`src/rtl/csi2_packet_parser.sv`:
```
// CSI-2 single-lane packet parser: frames the received byte stream into packets,
// decodes the header, streams long-packet payload and checks the CRC-16 footer.
module csi2_packet_parser #(
  parameter int CHECK_CRC = 1
) (
  input  logic        clock,
  input  logic        reset,
  input  logic [7:0]  data,
  input  logic        enable,
  input  logic        lane_active,
  output logic        header_valid,
  output logic [1:0]  virtual_channel,
  output logic [5:0]  data_type,
  output logic [15:0] word_count,
  output logic [7:0]  ecc,
  output logic        frame_start,
  output logic        frame_end,
  output logic        line_start,
  output logic        line_end,
  output logic [7:0]  payload_data,
  output logic        payload_valid,
  output logic        packet_done,
  output logic        crc_error,
  output logic        packet_aborted
);

  typedef enum logic [1:0] {HEADER = 2'd0, PAYLOAD = 2'd1, FOOTER = 2'd2} state_t;

  // Reflected CRC-16 (0x8408), one byte shifted in LSB first.
  function automatic logic [15:0] crc16_byte(input logic [15:0] crc_in, input logic [7:0] b);
    logic [15:0] c;
    c = crc_in;
    for (int i = 0; i < 8; i++) begin
      if (c[0] ^ b[i]) c = (c >> 1) ^ 16'h8408;
      else             c = c >> 1;
    end
    return c;
  endfunction

  state_t      state_q, state_d;
  logic [1:0]  idx_q, idx_d;
  logic [15:0] remaining_q, remaining_d;
  logic [7:0]  b0_q, b0_d, b1_q, b1_d, b2_q, b2_d, crc_lo_q, crc_lo_d;
  logic [15:0] crc_q, crc_d;

  logic        header_valid_q, header_valid_d;
  logic [1:0]  vc_q, vc_d;
  logic [5:0]  dt_q, dt_d;
  logic [15:0] wc_q, wc_d;
  logic [7:0]  ecc_q, ecc_d;
  logic        fs_q, fs_d, fe_q, fe_d, ls_q, ls_d, le_q, le_d;
  logic [7:0]  payload_data_q, payload_data_d;
  logic        payload_valid_q, payload_valid_d;
  logic        packet_done_q, packet_done_d;
  logic        crc_error_q, crc_error_d;
  logic        packet_aborted_q, packet_aborted_d;

  logic [5:0]  hdr_dt;
  logic [15:0] hdr_wc;
  assign hdr_dt = b0_q[5:0];
  assign hdr_wc = {b2_q, b1_q};

  always_ff @(posedge clock or negedge reset) begin
    if (!reset) begin
      state_q          <= HEADER;
      idx_q            <= 2'd0;
      remaining_q      <= 16'd0;
      b0_q             <= 8'd0;
      b1_q             <= 8'd0;
      b2_q             <= 8'd0;
      crc_lo_q         <= 8'd0;
      header_valid_q   <= 1'b0;
      vc_q             <= 2'd0;
      dt_q             <= 6'd0;
      wc_q             <= 16'd0;
      ecc_q            <= 8'd0;
      fs_q             <= 1'b0;
      fe_q             <= 1'b0;
      ls_q             <= 1'b0;
      le_q             <= 1'b0;
      payload_data_q   <= 8'd0;
      payload_valid_q  <= 1'b0;
      packet_done_q    <= 1'b0;
      crc_error_q      <= 1'b0;
      packet_aborted_q <= 1'b0;
    end else begin
      state_q          <= state_d;
      idx_q            <= idx_d;
      remaining_q      <= remaining_d;
      b0_q             <= b0_d;
      b1_q             <= b1_d;
      b2_q             <= b2_d;
      crc_lo_q         <= crc_lo_d;
      header_valid_q   <= header_valid_d;
      vc_q             <= vc_d;
      dt_q             <= dt_d;
      wc_q             <= wc_d;
      ecc_q            <= ecc_d;
      fs_q             <= fs_d;
      fe_q             <= fe_d;
      ls_q             <= ls_d;
      le_q             <= le_d;
      payload_data_q   <= payload_data_d;
      payload_valid_q  <= payload_valid_d;
      packet_done_q    <= packet_done_d;
      crc_error_q      <= crc_error_d;
      packet_aborted_q <= packet_aborted_d;
    end
  end

  generate
    if (CHECK_CRC != 0) begin : g_crc
      always_ff @(posedge clock or negedge reset) begin
        if (!reset) crc_q <= 16'hFFFF;
        else        crc_q <= crc_d;
      end
    end else begin : g_no_crc
      assign crc_q = 16'hFFFF;
    end
  endgenerate

  // Next-state: framing position within the packet.
  always_comb begin
    state_d     = state_q;
    idx_d       = idx_q;
    remaining_d = remaining_q;
    if (!lane_active) begin
      state_d     = HEADER;
      idx_d       = 2'd0;
      remaining_d = 16'd0;
    end else if (enable) begin
      case (state_q)
        HEADER: begin
          idx_d = idx_q + 2'd1;
          if (idx_q == 2'd3) begin
            idx_d = 2'd0;
            if (hdr_dt <= 6'h0F) begin
              state_d = HEADER;
            end else if (hdr_wc == 16'd0) begin
              state_d = FOOTER;
            end else begin
              state_d     = PAYLOAD;
              remaining_d = hdr_wc;
            end
          end
        end
        PAYLOAD: begin
          remaining_d = remaining_q - 16'd1;
          if (remaining_q == 16'd1) begin
            state_d = FOOTER;
            idx_d   = 2'd0;
          end
        end
        FOOTER: begin
          if (idx_q == 2'd1) begin
            state_d = HEADER;
            idx_d   = 2'd0;
          end else begin
            idx_d = idx_q + 2'd1;
          end
        end
        default: begin
          state_d = HEADER;
          idx_d   = 2'd0;
        end
      endcase
    end
  end

  // Outputs and datapath: header capture, payload forward, CRC accumulate/compare.
  always_comb begin
    b0_d             = b0_q;
    b1_d             = b1_q;
    b2_d             = b2_q;
    crc_lo_d         = crc_lo_q;
    crc_d            = crc_q;
    header_valid_d   = 1'b0;
    vc_d             = vc_q;
    dt_d             = dt_q;
    wc_d             = wc_q;
    ecc_d            = ecc_q;
    fs_d             = 1'b0;
    fe_d             = 1'b0;
    ls_d             = 1'b0;
    le_d             = 1'b0;
    payload_data_d   = payload_data_q;
    payload_valid_d  = 1'b0;
    packet_done_d    = 1'b0;
    crc_error_d      = 1'b0;
    packet_aborted_d = 1'b0;
    if (!lane_active) begin
      packet_aborted_d = (state_q != HEADER) || (idx_q != 2'd0);
    end else if (enable) begin
      case (state_q)
        HEADER: begin
          case (idx_q)
            2'd0: b0_d = data;
            2'd1: b1_d = data;
            2'd2: b2_d = data;
            default: begin
              header_valid_d = 1'b1;
              vc_d           = b0_q[7:6];
              dt_d           = hdr_dt;
              wc_d           = hdr_wc;
              ecc_d          = data;
              crc_d          = 16'hFFFF;
              fs_d           = (hdr_dt == 6'h00);
              fe_d           = (hdr_dt == 6'h01);
              ls_d           = (hdr_dt == 6'h02);
              le_d           = (hdr_dt == 6'h03);
            end
          endcase
        end
        PAYLOAD: begin
          payload_valid_d = 1'b1;
          payload_data_d  = data;
          crc_d           = crc16_byte(crc_q, data);
        end
        FOOTER: begin
          if (idx_q == 2'd0) begin
            crc_lo_d = data;
          end else begin
            packet_done_d = 1'b1;
            crc_error_d   = (CHECK_CRC != 0) && ({data, crc_lo_q} != crc_q);
          end
        end
        default: ;
      endcase
    end
  end

  assign header_valid    = header_valid_q;
  assign virtual_channel = vc_q;
  assign data_type       = dt_q;
  assign word_count      = wc_q;
  assign ecc             = ecc_q;
  assign frame_start     = fs_q;
  assign frame_end       = fe_q;
  assign line_start      = ls_q;
  assign line_end        = le_q;
  assign payload_data    = payload_data_q;
  assign payload_valid   = payload_valid_q;
  assign packet_done     = packet_done_q;
  assign crc_error       = crc_error_q;
  assign packet_aborted  = packet_aborted_q;

endmodule

```
`config.mk`:
```
export PLATFORM = ihp-sg13g2
export DESIGN_NAME = csi2_packet_parser
export DESIGN_NICKNAME = d
export VERILOG_FILES = /design/src/rtl/csi2_packet_parser.sv
export SDC_FILE = /design/constraint.sdc
export NUM_CORES = 1
export LEC_CHECK = 0
export BUFFER_PORTS_ARGS = -buffer_cell sg13g2_buf_2
export CAP_MARGIN = 20
export CELL_PAD_IN_SITES_DETAIL_PLACEMENT = 1
export CELL_PAD_IN_SITES_GLOBAL_PLACEMENT = 1
export CORE_MARGIN = 24
export CORE_UTILIZATION = 35
export CTS_BUF_LIST = sg13g2_buf_8 sg13g2_buf_16
export DETAILED_ROUTE_END_ITERATION = 12
export GPL_TIMING_DRIVEN = 0
export PLACE_DENSITY = 0.63
export SLEW_MARGIN = 20
export SYNTH_ARGS = -nofsm -noshare
export SYNTH_HDL_FRONTEND = slang
export SYNTH_SLANG_ARGS = --single-unit
```
`constraint.sdc`:
```
create_clock -name clock -period 1.95 [get_ports clock]
set_clock_uncertainty 0.1 [all_clocks]
set_input_delay 0.195 -clock clock [delete_from_list [all_inputs] [get_ports clock]]
set_output_delay 0.195 -clock clock [all_outputs]
set_load 0.02 [all_outputs]
```
* After elaboration in Yosys (flattened, before gate mapping) *
Cells that the tools add are included.

word-level totals
  logic and storage cells = 162
  register bits = 117
  output and inout bits = 49
  input bits = 12

operators by class
  order comparisons = 1
  multiplexer cells = 83
  bitwise gates (word level) = 17
  eq/ne operators = 18
  add/sub/neg operators = 2
  reduce and logical (&&, ||, !) cells = 19

operators with widths
  cell                                                                     number
  16-bit 2-to-1 mux                                                        35
  16-bit one-hot mux with 2 select lines                                   2
  1-bit 2-to-1 mux                                                         32
  4-bit AND reduction                                                      7
  2-bit 2-to-1 mux                                                         12
  2-bit NOT with 3-bit output                                              8
  16-bit by 1-bit equality test with 1-bit output, second input constant   1
  16-bit logical NOT                                                       1
  16-bit inequality test                                                   1
  16-bit by 1-bit subtractor with 16-bit output, second input constant     1
  3-bit inequality test, second input constant                             5
  6-bit by 2-bit equality test with 1-bit output, second input constant    2
  2-bit one-hot mux with 3 select lines                                    2
  1-bit XOR                                                                8
  2-bit equality test, second input constant                               3
  6-bit by 1-bit equality test with 1-bit output, second input constant    1
  6-bit by 4-bit <= comparator with 1-bit output, second input constant    1
  6-bit logical NOT                                                        1
  2-bit nonzero test                                                       3
  5-bit AND reduction                                                      1
  2-bit by 1-bit equality test with 1-bit output, second input constant    2
  2-bit logical NOT                                                        2
  2-bit inequality test, second input constant                             2
  3-bit by 1-bit inequality test with 1-bit output, second input constant  1
  6 further kinds                                                          6

* Depth between registers and ports, before layout *
  word-level depth = 38
  gate-level depth with buffers = 9
  mapped depth without buffers = 5

* Worst setup path after synthesis *
OpenSTA, ideal clock, no wires.

  path type = input to register
  from = input lane_active
  to = register ecc_q[0], in the netlist ecc[0]
  library setup time = 122 ps
  data arrival time = 1044 ps
  data required time = 1728 ps
  cell stages on the path = 8
  path buffers = 4
  path slack = 683 ps
  cells stage by stage = buf_2 -> nor2b_1 -> buf_4 -> nand2_2 -> nor3_1 -> buf_4 -> buf_8 -> mux2_1

between the ends
  longest elaborated chain between the ends = 1

RTL lines
  element                               line  RTL
  from (decl)                           10    input logic lane_active,
  4-bit AND reduction (no source line)  --
  to (signal assigned)                  76    ecc_q <= 8'd0;
  to (signal assigned)                  98    ecc_q <= ecc_d;
  to (decl)                             50    logic [7:0] ecc_q, ecc_d;

Every way passes these cells.
A chain may end at the register's enable or synchronous reset.

* Worst setup path after layout *
  from = register state_q[1]
  to = register ecc_q[7], in the netlist ecc[7]

between the ends
  longest elaborated chain between the ends = 2

RTL lines
  element                               line  RTL
  from (decl)                           40    state_t state_q, state_d;
  from (signal assigned)                87    state_q <= state_d;
  2-bit logical NOT                     194   case (state_q)
  4-bit AND reduction (no source line)  --

Every way passes these cells.

==> results by stage <==
Pwr:
- The maximum vdd ir drop is 15,100 µV.
- The analysis attributes to cell leakage a power of 1030 nW.
- The power density over cell area is 834 mW/mm².

Floorplan:
- For this configuration, the core starts out at a cell density of 0.358.
- The floorplan step set the die width to 218 µm.
- The floorplan step set the die height to 218 µm.
- The number of standard-cell rows in the floorplan is 44.
- The die covers 0.0475 mm².
- Across the placement rows, the number of tap cells is 0.
- 61 I/O pins were placed.
- The area of the core region is 0.0283 mm².

Route:
- Dividing the detail-routed wire length by the instance count gives 34.6 µm.
- The iteration-0 DRC count of the detailed router is 156.
- After detailed routing, the Metal4 layer carries 354 µm of wire.
- The number of routed nets with antenna violations is 0.
- The Metal3 wirelength from detailed routing is 10,200 µm.
- After detailed routing, the number of remaining DRC violations is 0.
- The post-detailed-route via-to-cell ratio is 6.43.
- For this block, the routed nets add up to 22,300 µm of wire.
- The number of detailed-routing iterations run before antenna repair is 4.
- The wire length the detailed router placed on Metal2 is 11,800 µm.
- Summing over every cut layer, the via total after detailed routing is 4,149.

Critical path:
- Among all stages on the critical path, the largest delay is contributed by sg13g2_mux2_1.
- The data arrival time of the worst path is 1.92 ns.
- The worst setup path is launched from a flop.
- The startpoint identified for the worst register-to-register timing path is state_q[1]$_DFFE_PN0P_.
- Along the worst path, the maximum fanout reaches 8.
- The most frequent cell on the critical path is sg13g2_buf_2.
- In this run the critical register-to-register path is captured at ecc[7]$_DFFE_PN0P_.
- The signal on the critical path passes through buf_2, buf_1, nor2b_1, buf_4, buf_2, nand2_2, nor3_1, buf_4, buf_8, buf_2, mux2_1.
- Data on the critical path is required at its endpoint by 2.09 ns.
- The number of cells on the worst reg-to-reg path is 11.
- The type of the worst setup path is flop to flop.
- The maximum cell stage delay along the critical path is 0.19 ns.
- Across all register-to-register paths, the minimum setup slack is 0.17 ns.
- The worst setup path is captured at a flop.

CTS:
- The clock transition at the register clock pins on the worst setup and hold paths after CTS is 0.02 ns.
- The count of H-tree levels built during CTS is 5.
- The cell chosen for the clock root is sg13g2_buf_8.
- In this run, CTS created clock tree buffers numbering 49.
- At the later pin of the worst-skew pair, clock insertion delay measures 0.38 ns.
- The number of setup buffers added after CTS is 0.
- The number of clock sinks is 117.
- The maximum clock insertion buffer count is 3.
- TritonCTS built the clock tree.

Timing:
- The hold violation count in the final report is 0.
- The highest achievable clock rate is 561 MHz.
- Setup violations remaining at the end of the flow were counted as 0.
- The worst setup slack after layout is 0.166 ns.
- The final critical delay including setup and external delays is 1.78 ns.
- The period utilization is 0.915.
- Setup repair after global routing left no endpoint under its margin.
- For the pin with the worst max-slew slack, the measured transition is 0.383 ns.
- The max-slew headroom at the worst pin is 0.847.
- The max-fanout violation count is 1.
- The final max-slew violation count is 0.

Final layout:
- The number of antenna diodes in the final layout is 0.
- The area growth from synthesis to final layout is 23.0%.
- After the last flow step, the layout net total stands at 648.
- Of the cells placed in the final design, the portion with a size suffix greater than 1 is 0.209.
- Once layout is complete, the cells apart from fillers number 645.

Yosys:
- The cell area that synthesis handed to floorplanning was 0.0101 mm².
- Synthesis produced a netlist with a net count of 507.
- After synthesis, the largest family of logic cells by area is multiplexers.
- In this run the mean area of a mapped cell was 20.4 µm².
- The synthesized instance count is 495.
- The post-synthesis xor/xnor area fraction is 0.0603.
- The count of yosys warnings during synthesis is 1.
- The distinct cell type count of the synthesized netlist is 29.
- The share of the Yosys chip area taken by registers is 0.567.
- Of the total synthesized cell area, the portion taken by AND, OR, NAND and NOR gates is 0.113.
- The post-synthesis sequential element count is 117.
- Measured against the total synthesized area, the mux share comes to 0.136.
- The fraction of the mapped netlist area in compound gates was 0.0692.

Placed design:
- The worst slack at placement is -0.00849 ns.
- The congestion estimate from routability-driven global placement came to 0.512.
- Counting tap cells, the placed design contains a total of 584 instances.
- The number of input and output port buffers inserted is 50.
- The final HPWL from detailed placement is 16,600 µm.

Hold path:
- The tightest min-delay check is of the input port to flop type.
- The worst hold path was traced through 3 stages.
- The endpoint of the worst hold path is b0_q[0]$_DFFE_PN0P_.
- The beginning of the worst hold path is data[0].

GRT:
- Entering global routing, the biggest net connects 17 pins.
- The global-route wire length before repair is 33,900 µm.
- The total global routing overflow is 0.
- The initial antenna violation count was 0.
- The total global routing track utilization is 0.0635.
- The number of global-route vias before repair is 4,628.

Run status:
- The final reports fail on fanout limit.
- The flow ran to the end, but the final reports show violations.

Job:
- The tool flagged a number of max-cap violations equal to 0.
[what timing repair did]
item,CTS,global route
gates resized for setup,2,3
endpoints found under the setup margin,11,39
hold endpoints to repair,1,0
hold buffers,1,0
[layout by cell type (no fill, tap or decap), drive strengths merged]
cell type and count:
and4 1, dlygate4sd3 1, nand4 7, nand3b 1, nand3 15, nor2 14
or2 2, nor4 15, mux2 76, nor2b 3, a21o 7, nand2 39
and2 6, or4 1, inv 33, o21ai 37, and3 1, xor2 11
nor3 17, a21oi 16, nand2b 4, buf 178, xnor2 31, a22oi 12
dfrbpq 117
[cell families after synthesis]
logic type,count (synthesis)
compound gates,72
xor+xnor,42
buf+inv,62
flops,117
mux,76
simple gates,126
[stage by stage]
step                 util  power [mW]  hold slack [ns]  instance area [µm²]  setup TNS, ns
floorplan               -        6.20            0.161                10100              0
global placement    0.374        6.90            0.181                10600          -1.75
detailed placement  0.384        6.99            0.188                10900        -0.0139
CTS                 0.440        10.4           0.0652                12400              0
global route        0.440        10.8           0.0443                12400              0
finish              0.440        10.4           0.0810                12400              0
[Yosys cell counts]
library cell	count	area (µm²)
sg13g2_nor3_1	17	154
sg13g2_dfrbpq_1	117	5730
sg13g2_and4_1	1	14.5
sg13g2_o21ai_1	37	336
sg13g2_nand3_1	15	136
sg13g2_or2_1	2	18.1
sg13g2_and2_1	6	54.4
sg13g2_nor2b_1	3	27.2
sg13g2_nor2_1	14	102
sg13g2_nand4_1	7	76.2
sg13g2_or4_2	1	16.3
sg13g2_and3_1	1	12.7
sg13g2_a21o_1	7	88.9
sg13g2_nand2_2	2	21.8
sg13g2_buf_4	4	58.1
sg13g2_buf_2	16	145
sg13g2_inv_1	22	120
sg13g2_nand3b_1	1	12.7
sg13g2_buf_8	5	118
sg13g2_xnor2_1	31	450
sg13g2_a22oi_1	12	130
sg13g2_buf_1	15	109
sg13g2_nor4_2	3	65.3
sg13g2_nor4_1	12	131
sg13g2_nand2b_1	4	36.3
sg13g2_nand2_1	37	269
sg13g2_a21oi_1	16	145
sg13g2_mux2_1	76	1380
sg13g2_xor2_1	11	160
[cell type report]
| class | instances | area [µm²] |
|---|---|---|
| inverter | 22 | 120 |
| buffer | 40 | 430 |
| sequential | 117 | 5730 |
| clock inverter | 11 | 59.9 |
| timing repair buffer | 90 | 762 |
| clock buffer | 49 | 1500 |
| multi-input combinational | 316 | 3840 |
| fill | 1836 | 15800 |
[critical path: cells and delay by family, from the launching register on]
family                 cells  cell delay, ns
buffers and inverters      7            0.87
muxes                      1            0.19
DFF                        1            0.17
and+or+nand+nor            3            0.30
[worst max-delay path by stage]
stage | startpoint | endpoint | slack (ns) | cells after the start
finish | state_q[1]$_DFFE_PN0P_ | ecc[7]$_DFFE_PN0P_ | 0.17 | 11
global route | state_q[1]$_DFFE_PN0P_ | ecc[7]$_DFFE_PN0P_ | 0.006 | 11
CTS | state_q[1]$_DFFE_PN0P_ | ecc[6]$_DFFE_PN0P_ | 0.02 | 11
detailed placement | state_q[1]$_DFFE_PN0P_ | ecc[7]$_DFFE_PN0P_ | -0.008 | 11
global placement | reset | packet_aborted$_DFF_PN0_ | -0.05 | 1
floorplan | lane_active | ecc[0]$_DFFE_PN0P_ | 0.68 | 8
[state kept, by name, summed over array words and instances (netlist names), 6 cells and up]
register and count:
crc_q 16, remaining_q 16, word_count 16, b0_q 8
b1_q 8, b2_q 8, crc_lo_q 8, ecc 8
payload_data 8, data_type 6
[report_power, final]
| group | total [mW] | switching (mW) | internal (mW) |
|---|---|---|---|
| sequential | 4.76 | 0.430 | 4.33 |
| clock | 3.42 | 0.970 | 2.44 |
| combinational | 2.20 | 1.17 | 1.04 |
| total | 10.4 | 2.57 | 7.81 |
[layer usage]
layer	part of all wire	GRT usage	vias up
Metal1	-	-	2111
Metal2	0.53	0.153	1986
Metal3	0.46	0.106	52
Metal4	0.016	0	0
Metal5	0	0	-
Note: power is estimated with default switching activity, not from simulation.
